## src/rtl/tile_read_streamer_if.sv

```systemverilog
// Request, memory-read and row-output signals of the tile read streamer.
// The streamer connects through the slave modport; the requester/memory side uses master.
interface tile_read_streamer_if #(
    parameter int SYS_ARRAY_SIZE = 8,
    parameter int DATA_WIDTH     = 8,
    parameter int ADDR_WIDTH     = 32
);
    localparam int ROW_W = SYS_ARRAY_SIZE * DATA_WIDTH;
    localparam int CNT_W = $clog2(SYS_ARRAY_SIZE + 1);

    logic                  valid_i;
    logic                  ready_o;
    logic [ADDR_WIDTH-1:0] addr_a_i;
    logic [ADDR_WIDTH-1:0] addr_b_i;
    logic [ADDR_WIDTH-1:0] stride_a_i;
    logic [ADDR_WIDTH-1:0] stride_b_i;
    logic [CNT_W-1:0]      n_i;
    logic                  last_req_i;
    logic                  stall_i;
    logic [ROW_W-1:0]      a_o;
    logic [ROW_W-1:0]      b_o;
    logic                  valid_o;
    logic                  last_o;
    logic                  busy_o;
    logic                  en_a_o;
    logic                  en_b_o;
    logic [ADDR_WIDTH-1:0] addr_a_o;
    logic [ADDR_WIDTH-1:0] addr_b_o;
    logic [ROW_W-1:0]      rdata_a_i;
    logic [ROW_W-1:0]      rdata_b_i;

    modport slave (
        input  valid_i, addr_a_i, addr_b_i, stride_a_i, stride_b_i, n_i, last_req_i,
               stall_i, rdata_a_i, rdata_b_i,
        output ready_o, a_o, b_o, valid_o, last_o, busy_o, en_a_o, en_b_o,
               addr_a_o, addr_b_o
    );

    modport master (
        output valid_i, addr_a_i, addr_b_i, stride_a_i, stride_b_i, n_i, last_req_i,
               stall_i, rdata_a_i, rdata_b_i,
        input  ready_o, a_o, b_o, valid_o, last_o, busy_o, en_a_o, en_b_o,
               addr_a_o, addr_b_o
    );
endinterface

```

## src/rtl/tile_read_streamer.sv

```systemverilog
// Streams the rows of an A/B tile pair from two memories into a systolic array,
// with a registered output stage and a one-entry skid buffer absorbing stalls.
module tile_read_streamer #(
    parameter int SYS_ARRAY_SIZE = 8,
    parameter int DATA_WIDTH     = 8,
    parameter int ADDR_WIDTH     = 32
) (
    input logic clk_i,
    input logic rst_i,
    tile_read_streamer_if.slave bus
);
    localparam int ROW_W = SYS_ARRAY_SIZE * DATA_WIDTH;
    localparam int CNT_W = $clog2(SYS_ARRAY_SIZE + 1);

    typedef enum logic [1:0] {IDLE, ISSUE, DRAIN} state_t;

    state_t                state;
    logic [CNT_W-1:0]      row_cnt;
    logic [CNT_W-1:0]      n_eff_q;
    logic [CNT_W-1:0]      n_eff_in;
    logic [ADDR_WIDTH-1:0] addr_a_q;
    logic [ADDR_WIDTH-1:0] addr_b_q;
    logic [ADDR_WIDTH-1:0] stride_a_q;
    logic [ADDR_WIDTH-1:0] stride_b_q;
    logic                  last_req_q;
    logic                  pend;
    logic                  pend_last;
    logic                  out_valid;
    logic                  out_last;
    logic [ROW_W-1:0]      out_a;
    logic [ROW_W-1:0]      out_b;
    logic                  skid_valid;
    logic                  skid_last;
    logic [ROW_W-1:0]      skid_a;
    logic [ROW_W-1:0]      skid_b;
    logic [ROW_W-1:0]      lane_mask;
    logic [ROW_W-1:0]      in_a;
    logic [ROW_W-1:0]      in_b;
    logic                  pipe_empty;
    logic                  ready;
    logic                  accept;
    logic                  issue;
    logic                  issue_last;
    logic                  consume;
    logic                  drain_done;

    assign n_eff_in   = (bus.n_i > CNT_W'(SYS_ARRAY_SIZE)) ? CNT_W'(SYS_ARRAY_SIZE) : bus.n_i;
    assign pipe_empty = !pend && !out_valid && !skid_valid;
    assign ready      = (state == IDLE) && pipe_empty;
    assign accept     = !rst_i && bus.valid_i && ready;
    assign issue      = !rst_i && !bus.stall_i &&
                        ((accept && (n_eff_in != '0)) || (state == ISSUE));
    assign consume    = out_valid && !bus.stall_i;
    // Pipeline will be empty after this edge, so DRAIN can hand over to IDLE now.
    assign drain_done = !pend && !skid_valid && (!out_valid || consume);

    always_comb begin
        issue_last = 1'b0;
        if (state == ISSUE)
            issue_last = last_req_q && (row_cnt == n_eff_q - CNT_W'(1));
        else
            issue_last = bus.last_req_i && (n_eff_in == CNT_W'(1));
    end

    always_comb begin
        lane_mask = '0;
        for (int i = 0; i < SYS_ARRAY_SIZE; i++)
            if (i < int'(n_eff_q))
                lane_mask[i*DATA_WIDTH +: DATA_WIDTH] = '1;
    end

    assign in_a = bus.rdata_a_i & lane_mask;
    assign in_b = bus.rdata_b_i & lane_mask;

    assign bus.ready_o  = ready;
    assign bus.busy_o   = (state != IDLE);
    assign bus.en_a_o   = issue;
    assign bus.en_b_o   = issue;
    assign bus.addr_a_o = (state == IDLE) ? bus.addr_a_i : addr_a_q;
    assign bus.addr_b_o = (state == IDLE) ? bus.addr_b_i : addr_b_q;
    assign bus.a_o      = out_a;
    assign bus.b_o      = out_b;
    assign bus.valid_o  = out_valid;
    assign bus.last_o   = out_last;

    always_ff @(posedge clk_i) begin
        if (rst_i) begin
            state      <= IDLE;
            row_cnt    <= '0;
            n_eff_q    <= '0;
            addr_a_q   <= '0;
            addr_b_q   <= '0;
            stride_a_q <= '0;
            stride_b_q <= '0;
            last_req_q <= 1'b0;
            pend       <= 1'b0;
            pend_last  <= 1'b0;
            out_valid  <= 1'b0;
            out_last   <= 1'b0;
            out_a      <= '0;
            out_b      <= '0;
            skid_valid <= 1'b0;
            skid_last  <= 1'b0;
            skid_a     <= '0;
            skid_b     <= '0;
        end else begin
            pend      <= issue;
            pend_last <= issue && issue_last;

            case (state)
                IDLE: begin
                    if (accept) begin
                        n_eff_q    <= n_eff_in;
                        stride_a_q <= bus.stride_a_i;
                        stride_b_q <= bus.stride_b_i;
                        last_req_q <= bus.last_req_i;
                        if (n_eff_in != '0) begin
                            if (bus.stall_i) begin
                                row_cnt  <= '0;
                                addr_a_q <= bus.addr_a_i;
                                addr_b_q <= bus.addr_b_i;
                                state    <= ISSUE;
                            end else begin
                                row_cnt  <= CNT_W'(1);
                                addr_a_q <= bus.addr_a_i + bus.stride_a_i;
                                addr_b_q <= bus.addr_b_i + bus.stride_b_i;
                                state    <= (n_eff_in == CNT_W'(1)) ? DRAIN : ISSUE;
                            end
                        end
                    end
                end
                ISSUE: begin
                    if (!bus.stall_i) begin
                        addr_a_q <= addr_a_q + stride_a_q;
                        addr_b_q <= addr_b_q + stride_b_q;
                        row_cnt  <= row_cnt + CNT_W'(1);
                        if (row_cnt == n_eff_q - CNT_W'(1))
                            state <= DRAIN;
                    end
                end
                DRAIN: begin
                    if (drain_done)
                        state <= IDLE;
                end
                default: state <= IDLE;
            endcase

            // Output refills from the skid first so row order is kept.
            if (!out_valid || consume) begin
                if (skid_valid) begin
                    out_valid  <= 1'b1;
                    out_a      <= skid_a;
                    out_b      <= skid_b;
                    out_last   <= skid_last;
                    skid_valid <= pend;
                    skid_a     <= in_a;
                    skid_b     <= in_b;
                    skid_last  <= pend_last;
                end else if (pend) begin
                    out_valid <= 1'b1;
                    out_a     <= in_a;
                    out_b     <= in_b;
                    out_last  <= pend_last;
                end else begin
                    out_valid <= 1'b0;
                    out_last  <= 1'b0;
                end
            end else if (pend) begin
                skid_valid <= 1'b1;
                skid_a     <= in_a;
                skid_b     <= in_b;
                skid_last  <= pend_last;
            end
        end
    end
endmodule

```

## src/flat_wrapper.sv

```systemverilog
// flat-port wrapper written by rule: the top's interface ports become plain ports
module tile_read_streamer_flat 
#(
    parameter int SYS_ARRAY_SIZE = 8,
    parameter int DATA_WIDTH     = 8,
    parameter int ADDR_WIDTH     = 32
)
  (clk_i, rst_i, bus_valid_i, bus_addr_a_i, bus_addr_b_i, bus_stride_a_i, bus_stride_b_i, bus_n_i, bus_last_req_i, bus_stall_i, bus_rdata_a_i, bus_rdata_b_i, bus_ready_o, bus_a_o, bus_b_o, bus_valid_o, bus_last_o, bus_busy_o, bus_en_a_o, bus_en_b_o, bus_addr_a_o, bus_addr_b_o);
  tile_read_streamer_if #(.SYS_ARRAY_SIZE(SYS_ARRAY_SIZE), .DATA_WIDTH(DATA_WIDTH), .ADDR_WIDTH(ADDR_WIDTH)) bus_i ();
  input logic clk_i;
  input logic rst_i;
  input wire logic [$bits(bus_i.valid_i)-1:0] bus_valid_i;
  input wire logic [$bits(bus_i.addr_a_i)-1:0] bus_addr_a_i;
  input wire logic [$bits(bus_i.addr_b_i)-1:0] bus_addr_b_i;
  input wire logic [$bits(bus_i.stride_a_i)-1:0] bus_stride_a_i;
  input wire logic [$bits(bus_i.stride_b_i)-1:0] bus_stride_b_i;
  input wire logic [$bits(bus_i.n_i)-1:0] bus_n_i;
  input wire logic [$bits(bus_i.last_req_i)-1:0] bus_last_req_i;
  input wire logic [$bits(bus_i.stall_i)-1:0] bus_stall_i;
  input wire logic [$bits(bus_i.rdata_a_i)-1:0] bus_rdata_a_i;
  input wire logic [$bits(bus_i.rdata_b_i)-1:0] bus_rdata_b_i;
  output wire logic [$bits(bus_i.ready_o)-1:0] bus_ready_o;
  output wire logic [$bits(bus_i.a_o)-1:0] bus_a_o;
  output wire logic [$bits(bus_i.b_o)-1:0] bus_b_o;
  output wire logic [$bits(bus_i.valid_o)-1:0] bus_valid_o;
  output wire logic [$bits(bus_i.last_o)-1:0] bus_last_o;
  output wire logic [$bits(bus_i.busy_o)-1:0] bus_busy_o;
  output wire logic [$bits(bus_i.en_a_o)-1:0] bus_en_a_o;
  output wire logic [$bits(bus_i.en_b_o)-1:0] bus_en_b_o;
  output wire logic [$bits(bus_i.addr_a_o)-1:0] bus_addr_a_o;
  output wire logic [$bits(bus_i.addr_b_o)-1:0] bus_addr_b_o;
  assign bus_i.valid_i = bus_valid_i;
  assign bus_i.addr_a_i = bus_addr_a_i;
  assign bus_i.addr_b_i = bus_addr_b_i;
  assign bus_i.stride_a_i = bus_stride_a_i;
  assign bus_i.stride_b_i = bus_stride_b_i;
  assign bus_i.n_i = bus_n_i;
  assign bus_i.last_req_i = bus_last_req_i;
  assign bus_i.stall_i = bus_stall_i;
  assign bus_i.rdata_a_i = bus_rdata_a_i;
  assign bus_i.rdata_b_i = bus_rdata_b_i;
  assign bus_ready_o = bus_i.ready_o;
  assign bus_a_o = bus_i.a_o;
  assign bus_b_o = bus_i.b_o;
  assign bus_valid_o = bus_i.valid_o;
  assign bus_last_o = bus_i.last_o;
  assign bus_busy_o = bus_i.busy_o;
  assign bus_en_a_o = bus_i.en_a_o;
  assign bus_en_b_o = bus_i.en_b_o;
  assign bus_addr_a_o = bus_i.addr_a_o;
  assign bus_addr_b_o = bus_i.addr_b_o;
  tile_read_streamer #(.SYS_ARRAY_SIZE(SYS_ARRAY_SIZE), .DATA_WIDTH(DATA_WIDTH), .ADDR_WIDTH(ADDR_WIDTH)) u_core (.clk_i(clk_i), .rst_i(rst_i), .bus(bus_i));
endmodule
```

## config.mk

```make
export PLATFORM = asap7
export DESIGN_NAME = tile_read_streamer_flat
export DESIGN_NICKNAME = d
export VERILOG_FILES = /design/src/rtl/tile_read_streamer_if.sv /design/src/rtl/tile_read_streamer.sv /design/src/flat_wrapper.sv
export SDC_FILE = /design/constraint.sdc
export NUM_CORES = 1
export LEC_CHECK = 0
export BUFFER_PORTS_ARGS = -buffer_cell BUFx4_ASAP7_75t_R
export CAP_MARGIN = 40
export CORE_ASPECT_RATIO = 0.75
export CORE_MARGIN = 2
export CORE_UTILIZATION = 64
export CORNER = WC
export DETAILED_ROUTE_END_ITERATION = 10
export HOLD_SLACK_MARGIN = 10.0
export PLACE_DENSITY = 0.88
export SKIP_LAST_GASP = 1
export SYNTH_ARGS = -nofsm -noshare
export SYNTH_HDL_FRONTEND = slang
export SYNTH_SLANG_ARGS = --single-unit
export TNS_END_PERCENT = 10
```

## constraint.sdc

```tcl
# times in ps, capacitances in fF
create_clock -name clk_i -period 1420 [get_ports clk_i]
set_input_delay 213 -clock clk_i [delete_from_list [all_inputs] [get_ports clk_i]]
set_output_delay 213 -clock clk_i [all_outputs]
set_load 2 [all_outputs]
```

# == Word-level counts from Yosys, hierarchy flattened ==
# Cells that the tools add are included.
# totals
out_inout_bits,198
register_bits,401
input_bits,265
# classes
muxes,53
n_lt_le_gt_ge,9
n_bitwise,2
n_eq_ne,10
n_reduce_logical,32
n_addsub,6
# ops
operator,n
64-bit two-way mux,8
32-bit two-way mux,10
32-bit adder,4
64-bit bitwise AND,2
32-bit one-hot mux with 2 select lines,2
8-bit two-way mux,8
"3-bit by 4-bit less-than comparator with 1-bit output, first input constant",4
4-bit two-way mux,4
1-bit logical AND,14
2-bit two-way mux,7
1-bit two-way mux,12
"1-bit by 4-bit less-than comparator with 1-bit output, first input constant",2
"2-bit by 4-bit less-than comparator with 1-bit output, first input constant",2
"2-bit by 1-bit != test with 1-bit output, second input constant",4
4-bit one-hot mux with 2 select lines,1
2-bit nonzero test,4
2-bit one-hot mux with 3 select lines,1
2-bit AND reduction,3
1-bit logical NOT,5
5-bit AND reduction,1
"4-bit by 1-bit adder with 4-bit output, second input constant",1
"4-bit by 1-bit == test with 1-bit output, second input constant",1
4-bit == test,1
"4-bit greater-than comparator, second input constant",1
8 further kinds,10

# == Longest topological paths before layout ==
# Gate-level depths: netlist of the first run.
# logic_depth
ltp_word,9
mapped_depth,12
mapped_depth_nobuf,11

# == Worst setup path after synthesis of the first run ==
# Ideal clock, no wire load.
# synth_path
path_kind,input to output
start,input rst_i
end,output bus_en_b_o
arrival_time_ps,544.5
required_ps,1207.0
path_slack_ps,662.5
path_stages,8
path_buffers,4
cell_sequence,BUFx2 > INVx1 > OA211x2 > BUFx2 > OR3x1 > AND4x1 > BUFx2 > BUFx2
# synth_between
elab_chain_len,6
elab_cells_between_ends,7
# synth_rtl
element,line_no,source
start: declaration,flat_wrapper.sv:11,input logic rst_i;
1-bit logical NOT *,"tile_read_streamer.sv:50, tile_read_streamer.sv:51",
1-bit logical AND (2 in a row),tile_read_streamer.sv:50,assign accept = !rst_i && bus.valid_i && ready;
1-bit logical AND,tile_read_streamer.sv:52,((accept && (n_eff_in != '0)) || (state == ISSUE));
1-bit logical OR,tile_read_streamer.sv:52,
1-bit logical AND *,tile_read_streamer.sv:51,assign issue = !rst_i && !bus.stall_i &&
end: declaration,flat_wrapper.sv:29,output wire logic [$bits(bus_i.en_b_o)-1:0] bus_en_b_o;
# Every way passes the cells marked *; elsewhere a longest branch is shown, timed or not.

# == Worst setup path in the final report of the first run ==
# layout_path
start,register u_core.state[1]
end,output bus_en_b_o
# layout_between
elab_chain_len,6
elab_cells_between_ends,7
# layout_rtl
element,line_no,source
start: declaration,tile_read_streamer.sv:17,state_t state;
start signal: assignment,tile_read_streamer.sv:127,state <= (n_eff_in == CNT_W'(1)) ? DRAIN : ISSUE;
2-bit logical NOT,tile_read_streamer.sv:49,assign ready = (state == IDLE) && pipe_empty;
1-bit logical AND,tile_read_streamer.sv:49,
1-bit logical AND,tile_read_streamer.sv:50,
1-bit logical AND,tile_read_streamer.sv:52,
1-bit logical OR *,tile_read_streamer.sv:52,
1-bit logical AND *,tile_read_streamer.sv:51,
# Marked as above.

==> results of run 1 <==
-- power by group through the flow --
stage,Sequential (mW),Combinational (mW),Clock [mW]
finish,0.347,0.391,0.203
global route,0.349,0.406,0.211
CTS,0.347,0.389,0.203
detailed placement,0.355,0.387,0
global placement,0.355,0.384,0
floorplan,0.343,0.332,0
-- sequential cells by signal, summed over array words and instances (netlist names), 2 cells and up --
register and flops:
u_core.addr_a_q 32, u_core.addr_b_q 32, u_core.bus.a_o 64, u_core.bus.b_o 64
u_core.n_eff_q 4, u_core.row_cnt 4, u_core.skid_a 64, u_core.skid_b 64
u_core.state 2, u_core.stride_a_q 32, u_core.stride_b_q 32
-- final cells by class --
type | instances | area share
multi-input cells | 2717 | 0.6021
inverters | 221 | 0.02025
flip-flops and latches | 401 | 0.2410
repair buffers | 494 | 0.1030
well taps | 213 | 0.01280
clock buffers | 30 | 0.01778
clock inverters | 10 | 0.003004
-- placed cells by master (no fill, tap or decap), types with 21 or more instances in the layout --
cell type,count
XNOR2x2,118
MAJx2,88
OA211x2,325
OR3x1,67
AOI21x1,36
BUFx4,462
AO21x1,480
NAND2x1,468
AND2x2,180
OA21x2,126
DFFHQNx1,398
AND4x1,44
BUFx2,21
AND3x1,205
OR2x2,70
AO221x1,23
AOI211x1,50
NOR2x1,72
OAI21x1,43
INVx1,217
OR4x1,25
XOR2x2,146
-- critical path, delay by kind of cell (launching register included) --
kind	cells	cell delay (ps)
buf+inv	1	59
flops	1	189
simple gates	5	407
compound gates	1	116
-- layer usage --
metal  track usage  vias up  routed length [um]
M3          0.2510     2856                5025
M6               0        0                  13
M1               -    13160                   -
M5         0.04217        6                 639
M2          0.3301    18820                4083
M4         0.05590      446                1779
M7               0        -                   0
-- logic make-up (layout without fill, tap and decap cells) --
kind of cell	after synthesis	after routing	synth area share
compound gates	1175	1175	0.2845
xor+xnor	267	267	0.09386
fa+ha+maj	92	92	0.02707
buf+inv	727	755	0.1041
flops	401	401	0.2561
simple gates	1183	1183	0.2345
-- stage by stage --
stage | area, um2 | util | setup slack [ps] | total power, mW | hold WS [ps]
6_report | 485.4 | 0.6871 | 292.6 | 0.9417 | 85.01
5_1_grt | 485.4 | 0.6871 | 265.9 | 0.9656 | 88.87
4_1_cts | 485.4 | 0.6871 | 292.5 | 0.9388 | 86.16
3_5_place_dp | 475.3 | 0.6728 | 400.7 | 0.7426 | 84.73
3_3_place_gp | 475.3 | 0.6728 | 420.0 | 0.7394 | 85.07
2_1_floorplan | 456.7 | - | 662.5 | 0.6742 | 82.47
-- worst min path at each step --
stage | end | start | slack (ps)
after floorplan | u_core.bus.a_o[16] | u_core.bus.a_o[16] | 82
after global placement | u_core.bus.a_o[49] | u_core.bus.a_o[49] | 85
after detailed placement | u_core.bus.a_o[38] | u_core.bus.a_o[38] | 85
after CTS | u_core.bus.a_o[38] | u_core.bus.a_o[38] | 86
after global routing | u_core.bus.b_o[62] | u_core.bus.b_o[62] | 89
final | u_core.bus.a_o[38] | u_core.bus.a_o[38] | 85
==> impl_metrics.tcl, run 1 <==
set metrics [dict create \
    status "finished, final reports clean" \
    drive_gt1_frac 0.4250 \
    timing.rr.end "u_core.addr_b_q[24]" \
    synthFlopType "DFFHQNx1" \
    routabilityCongestion 0.6223 \
    grt_pass1_wl_um 17070 \
    fillers 3725 \
    ant_nets 0 \
    start_kind "flip-flop" \
    p_switching_mw 0.3169 \
    layout.cells.non_filler 4086 \
    power.leakage_nw 6312 \
    slowest_stage "DFFHQNx2" \
    crit_path_start "u_core.state[1]" \
    dieArea_um2 945.4 \
    slew_headroom 0.08626 \
    clk_latency_ps 136 \
    core_um2 706.4 \
    hp-class "reg -> reg" \
    wl_per_cell_um 2.825 \
    cts_root_buf "BUFx8" \
    clockPowerShare 0.216 \
    setup_viol 0 \
    multiInputGateArea_um2 292.2 \
    netlist-cell-type-count 44 \
    fin_worst_skew_ps 15.24 \
    antenna_cells 0 \
    postCtsHoldBufs 0 \
    grt_max_degree 108 \
    numClockSinks 401 \
    worstSetupEndpoint "bus_en_b_o" \
    num_rows 85 \
    synthArstFlopShare 0 \
    nets 4126 \
    peakVddDrop_v 0.0009753 \
    io_pins 463 \
    synth_nets 4114 \
    finalMaxSlewViolations 0 \
    fin_crit_sh 0.7940 \
    avgViaCountPerCell 8.637 \
    yosys-top-cells-count "AO21x1 (482), BUFx2 (481), NAND2x1 (468), DFFHQNx1 (401), OA211x2 (325)" \
    setup.reg_to_reg.worst_slack_ps 378 \
    crit_chain "AND2x2 > AND4x1 > AND2x2 > OA211x2 > OR3x1 > AND4x1 > BUFx4" \
    cts_setup_buffers 0 \
    finalCriticalPeriod_ps 1127 \
    grt_overflow 0 \
    grt_util_all_layers 0.1385 \
    max-cap-violations 0 \
    clkSlewWorstSetupHoldPaths_ps 26 \
    dp_hpwl_um 8630 \
    numCtsBuffers 22 \
    yosys_warnings 1 \
    yosys.area.top_type "DFFHQNx1" \
    cts_tree "built" \
    syn_area_um2 456.7 \
    yosys.cell_count.top_type "AO21x1" \
    rsz0062_at_grt "false" \
    critPathRequiredTime_ps 1207 \
    synth_top_area_frac 0.2561 \
    post_cts_resized 0 \
    totalWireLength_um 11540 \
    tns_ps 0 \
    final-seq-area_um2 117.0 \
    die_y_um 27.13 \
    critPathMaxFanout 35 \
    p_comb_frac 0.415 \
    first_iter_violations 1137 \
    drcViolationCount 0 \
    dp_cells 4046 \
    r2r_start "u_core.state[1]" \
    io_buffers 462 \
    dieWidth_um 34.84 \
    drt-pass1-iter-count 6 \
    tightest_slew_ps 292.4 \
    via_count 35290 \
    syn2layout_area_growth_pct 6.280 \
    cts_max_level 1 \
    endpoint_kind "output port" \
    reg2reg_depth 11 \
    yosysSeqAreaShare 0.2561 \
    pwr-share-seq 0.369 \
    slowest_delay_ps 189 \
    initial_utilization 0.6465 \
    internal_power_mw 0.6186 \
    holdPathStages 1 \
    switching_share 0.3365 \
    clk_path_buf_depth 3 \
    max_clock_freq_mhz 887.0 \
    p_per_area_nw_per_um2 1940 \
    syn_inst 3845 \
    path_class "reg -> out" \
    grt_pass1_vias 30370 \
    ys_ff_latch 401 \
    crit_arrival_ps 914 \
    hold_violations 0 \
    synth.area.top_cells "DFFHQNx1 (26%), AO21x1 (9.2%), NAND2x1 (9.0%)" \
    avgSynthCellArea_um2 0.1188 \
]
(Power assumes the default switching activity.)
==> run 2: changes to the inputs <==
--- a/config.mk
+++ b/config.mk
@@ -9,11 +9,11 @@
 export CAP_MARGIN = 40
 export CORE_ASPECT_RATIO = 0.75
 export CORE_MARGIN = 2
-export CORE_UTILIZATION = 64
+export CORE_UTILIZATION = 54
 export CORNER = WC
 export DETAILED_ROUTE_END_ITERATION = 10
 export HOLD_SLACK_MARGIN = 10.0
-export PLACE_DENSITY = 0.88
+export PLACE_DENSITY = 0.8
 export SKIP_LAST_GASP = 1
 export SYNTH_ARGS = -nofsm -noshare
 export SYNTH_HDL_FRONTEND = slang
==> constraint.sdc (replaced) <==
# times in ps, capacitances in fF
create_clock -name clk_i -period 950 [get_ports clk_i]
set_input_delay 142.5 -clock clk_i [delete_from_list [all_inputs] [get_ports clk_i]]
set_output_delay 142.5 -clock clk_i [all_outputs]
set_load 2 [all_outputs]
==> impl_metrics.tcl, run 2 (synthesis results as in run 1) <==
set metrics [dict create \
    status "finished, final reports clean" \
    peakVddDrop_v 0.001250 \
    slowest_delay_ps 122 \
    grt_pass1_vias 29910 \
    fin_area_um2 487.9 \
    path_class "reg -> out" \
    final-seq-area_um2 117.0 \
    grt_max_degree 129 \
    most-common-layout-cells "AO21x1 (480), NAND2x1 (468), BUFx4 (461), DFFHQNx1 (398), OA211x2 (325)" \
    io_pins 463 \
    drcViolationCount 0 \
    postCtsHoldBufs 0 \
    fin_worst_skew_ps 16.28 \
    placed_area_um2 476.9 \
    numClockSinks 401 \
    crit_arrival_ps 726 \
    critPathMaxFanout 18 \
    finalMaxSlewViolations 0 \
    cts_root_buf "BUFx8" \
    layout_commonest_cell "AO21x1" \
    clkSlewWorstSetupHoldPaths_ps 28 \
    layout.cells.non_filler 4115 \
    drt-pass1-iter-count 4 \
    rsz0062_at_grt "false" \
    routabilityCongestion 0.6057 \
    p_per_area_nw_per_um2 2921 \
    clk_latency_ps 143 \
    slowest_stage "OA211x2" \
    avgViaCountPerCell 8.526 \
    ant_nets 0 \
    wl_per_cell_um 2.927 \
    first_iter_violations 1079 \
    slew_headroom 0.05021 \
    holdWs_ps 52.91 \
    initial_utilization 0.5491 \
    multiInputGateArea_um2 292.2 \
    clk_path_buf_depth 3 \
    nets 4137 \
    max-cap-violations 0 \
    fin_ws_ps 81.47 \
    dieArea_um2 1097 \
    dp_cells 4073 \
    hp-class "in -> reg" \
    post_cts_resized 0 \
    antenna_cells 0 \
    fillers 4357 \
    setup_viol 0 \
    tns_ps 0 \
    power.leakage_nw 6359 \
    tightest_slew_ps 303.9 \
    totalPowerFinal_mw 1.425 \
    cts_setup_buffers 0 \
    drive_gt1_frac 0.4266 \
    via_count 35090 \
    core_um2 831.6 \
    hold_violations 0 \
    finalCriticalPeriod_ps 868.5 \
    dpl_worst_slack_ps 198.8 \
    start_kind "flip-flop" \
    crit_family "simple AND/OR/NAND/NOR gates" \
    fin_crit_sh 0.9142 \
    endpoint_kind "output port" \
    grt_overflow 0 \
    grt_pass1_wl_um 17610 \
    die_y_um 29.18 \
    grt_util_all_layers 0.1251 \
    cts_tree "built" \
    cts_max_level 1 \
    syn2layout_area_growth_pct 6.845 \
    crit_chain "AND4x1 > AND2x2 > OA211x2 > OR3x1 > AND4x1 > BUFx4" \
    io_buffers 462 \
    dp_hpwl_um 9045 \
    cp_common_cell "AND4x1" \
    numCtsBuffers 24 \
    critPathBufInv 1 \
    dieWidth_um 37.58 \
    max_clock_freq_mhz 1151 \
    totalWireLength_um 12040 \
    critPathRequiredTime_ps 808 \
    finish.utilization 0.5867 \
    num_rows 92 \
]
==> run 2: cell count changes in the layout (fill, tap and decap cells not counted), sizes merged <==
cell / change
INV: -1
CKINVDC: +1
BUF: +11
==> run 2: area by class of cell <==
class,instances,area share
multi-input combinational,2717,0.5989
sequential,401,0.2398
tap,231,0.01381
inverter,221,0.02014
clock inverter,10,0.003526
clock buffer,32,0.01906
timing repair buffer,503,0.1048
==> run 2: power by group <==
part	total [mW]	switching, mW	internal, mW
Clock	0.322	0.153	0.169
Combinational	0.587	0.276	0.306
Sequential	0.516	0.0528	0.462
==> run 2: final timing paths <==
check / slack, ps / to / cells after the start / start
max: 81 / bus_en_b_o / 6 / u_core.pend
min: 53 / u_core.addr_a_q[8] / 2 / rst_i
min reg2reg: 85 / u_core.bus.a_o[32] / 1 / u_core.bus.a_o[32]
max reg2reg: 200 / u_core.addr_b_q[24] / 9 / u_core.state[1]
==> run 2: worst register-to-register path: stages, from the launching register on <==
cell and delay, ps:
DFFHQNx2 84, BUFx2 127, INVx1 83, OR3x1 64
BUFx2 56, NAND2x1 99, BUFx3 96, OA211x2 67
NOR2x1 21, OR3x1 45
==> run 2: metal layers <==
metal | global-route usage | wire length, um | part of all wire | vias up
M1 | - | - | - | 13190
M6 | 0 | 0 | 0 | 2
M7 | 0 | 0 | 0 | -
M2 | 0.3023 | 4433 | 0.37 | 18730
M5 | 0.04398 | 728 | 0.060 | 6
M4 | 0.05246 | 1812 | 0.15 | 453
M3 | 0.2186 | 5067 | 0.42 | 2709
==> run 3: changes to the inputs <==
--- a/config.mk
+++ b/config.mk
@@ -5,6 +5,7 @@
 export SDC_FILE = /design/constraint.sdc
 export NUM_CORES = 1
 export LEC_CHECK = 0
+export ABC_AREA = 1
 export BUFFER_PORTS_ARGS = -buffer_cell BUFx4_ASAP7_75t_R
 export CAP_MARGIN = 40
 export CORE_ASPECT_RATIO = 0.75
@@ -13,7 +14,7 @@
 export CORNER = WC
 export DETAILED_ROUTE_END_ITERATION = 10
 export HOLD_SLACK_MARGIN = 10.0
-export PLACE_DENSITY = 0.8
+export PLACE_DENSITY = 0.79
 export SKIP_LAST_GASP = 1
 export SYNTH_ARGS = -nofsm -noshare
 export SYNTH_HDL_FRONTEND = slang
==> impl_metrics.tcl, run 3 <==
set metrics [dict create \
    status "complete, but fails checks" \
    violations "slew limit" \
    fin_area_um2 517.0 \
    r2r_start "u_core.state[0]" \
    tns_ps 0 \
    initial_utilization 0.5481 \
    cts_max_level 1 \
    yosysSeqAreaShare 0.2410 \
    antenna_cells 0 \
    synth.area.top_cells "DFFHQNx1 (24%), AOI21x1 (9.1%), AO21x1 (8.1%)" \
    ant_nets 0 \
    numCtsBuffers 23 \
    setup_viol 0 \
    yosys-top-cells-count "INVx1 (648), BUFx2 (476), AO21x1 (449), DFFHQNx1 (401), NAND2x1 (381)" \
    endpoint_kind "output port" \
    nets 4741 \
    layout_commonest_cell "INVx1" \
    drcViolationCount 0 \
    cts_tree "built" \
    yosys.area.top_type "DFFHQNx1" \
    dpl_worst_slack_ps 195.5 \
    crit_arrival_ps 718 \
    path_class "reg -> out" \
    cts_root_buf "BUFx8" \
    holdWs_ps 56.76 \
    avgSynthCellArea_um2 0.1095 \
    post_cts_resized 0 \
    dp_hpwl_um 10320 \
    routabilityCongestion 0.6171 \
    peakVddDrop_v 0.001443 \
    yosys_warnings 1 \
    avgViaCountPerCell 7.984 \
    io_buffers 462 \
    syn_area_um2 485.1 \
    totalWireLength_um 13010 \
    fin_crit_sh 0.9058 \
    wirelength_m2_um 4632 \
    critPathMaxFanout 31 \
    dp_cells 4685 \
    drt-pass1-iter-count 4 \
    rsz0062_at_grt "false" \
    numClockSinks 401 \
    worstHoldStart "bus_n_i[3]" \
    dieWidth_um 38.61 \
    route.m3.wl_um 5684 \
    io_pins 463 \
    synthFlopType "DFFHQNx1" \
    finalMaxSlewViolations 7 \
    netlist-cell-type-count 34 \
    most-common-layout-cells "INVx1 (638), BUFx4 (462), AO21x1 (448), DFFHQNx1 (398), NAND2x1 (381)" \
    syn2layout_area_growth_pct 6.579 \
    finalCriticalPeriod_ps 860.6 \
    grt_max_degree 118 \
    critPathRequiredTime_ps 808 \
    cts_setup_buffers 0 \
    hp-class "in -> reg" \
    yosys.cell_count.top_type "INVx1" \
    finish.utilization 0.5842 \
    fin_ws_ps 89.45 \
    start_kind "flip-flop" \
    p_per_area_nw_per_um2 2532 \
    clk_path_buf_depth 3 \
    max-cap-violations 0 \
    power.leakage_nw 6642 \
    dieArea_um2 1157 \
    clkSlewWorstSetupHoldPaths_ps 26 \
    placed_area_um2 507.4 \
    grt_pass1_wl_um 19230 \
    grt_overflow 0 \
    totalPowerFinal_mw 1.309 \
    synthArstFlopShare 0 \
    wl_per_cell_um 2.754 \
    synth_top_area_frac 0.2410 \
    crit_path_start "u_core.state[0]" \
    tightest_slew_ps 322.0 \
    slew_headroom -0.006340 \
    postCtsHoldBufs 0 \
    syn_inst 4430 \
    fin_worst_skew_ps 14.06 \
    core_um2 885.1 \
    grt_util_all_layers 0.1300 \
    synth_nets 4699 \
    clk_latency_ps 139 \
    grt_pass1_vias 32980 \
    drive_gt1_frac 0.3142 \
    via_count 37730 \
    first_iter_violations 777 \
    max_clock_freq_mhz 1162 \
    hold_violations 0 \
    m4_length_um 1936 \
    die_y_um 29.96 \
    ys_ff_latch 401 \
    layout.cells.non_filler 4726 \
    num_rows 95 \
]
## run 3: cell count changes after synthesis, moves of 46 or more
cell / previous run / this run
AOI21x1: 36 / 378
OAI21x1: 43 / 243
INVx1: 221 / 648
AOI211x1: 50 / 4
NAND2x1: 468 / 381
OA211x2: 325 / 217
NOR2x1: 72 / 319
XNOR2x2: 118 / 71
OA21x2: 126 / 273
MAJx2: 88 / 32
OR2x2: 70 / 14
AND2x2: 180 / 91
## run 3: final cells by class
cell class / count / area (um2)
Clock buffer: 36 / 8.646
Clock inverter: 5 / 0.9769
Fill cell: 4730 / 368.0
Inverter: 649 / 28.78
Multi-Input combinational cell: 2892 / 303.6
Sequential cell: 401 / 117.0
Tap cell: 238 / 6.940
Timing Repair Buffer: 505 / 51.15
## run 3: worst max-delay path, stage by stage (launching register included)
cell and delay, ps:
DFFHQNx2 87, AND2x4 72, AND3x1 63, AND2x4 67, NAND2x2 66, NOR2x2 40
NOR2x2 29, NOR2x1 36, AND2x2 49, BUFx4 44
## run 3: path summary, 6_finish.rpt
path,end,slack (ps),cells after the start
setup / recovery,bus_en_a_o,89,9
hold reg to reg,u_core.skid_last,81,1
hold / removal,u_core.n_eff_q[3],57,2
setup reg to reg,u_core.addr_a_q[8],189,11
## run 3: power by group
part	switching, mW	internal, mW
logic	0.293	0.244
clock network	0.143	0.150
registers	0.0304	0.443
## run 3: cell families (layout without fill, tap and decap cells)
family	count (synthesis)	count (layout)	synth area share
AO/OA/AOI/OAI	1584	1584	0.3479
XOR/XNOR	214	214	0.07075
buffers and inverters	1137	1195	0.1333
flip-flops	401	401	0.2410
adder cells (fa/ha/maj)	36	36	0.01034
AND/OR/NAND/NOR	1058	1058	0.1967
## run 3: per-layer routing
metal,track usage,part of all wire
M2,0.3059,0.36
M3,0.2402,0.44
M4,0.05053,0.15
M5,0.04187,0.058
M6,0,0.00038
M7,0,0
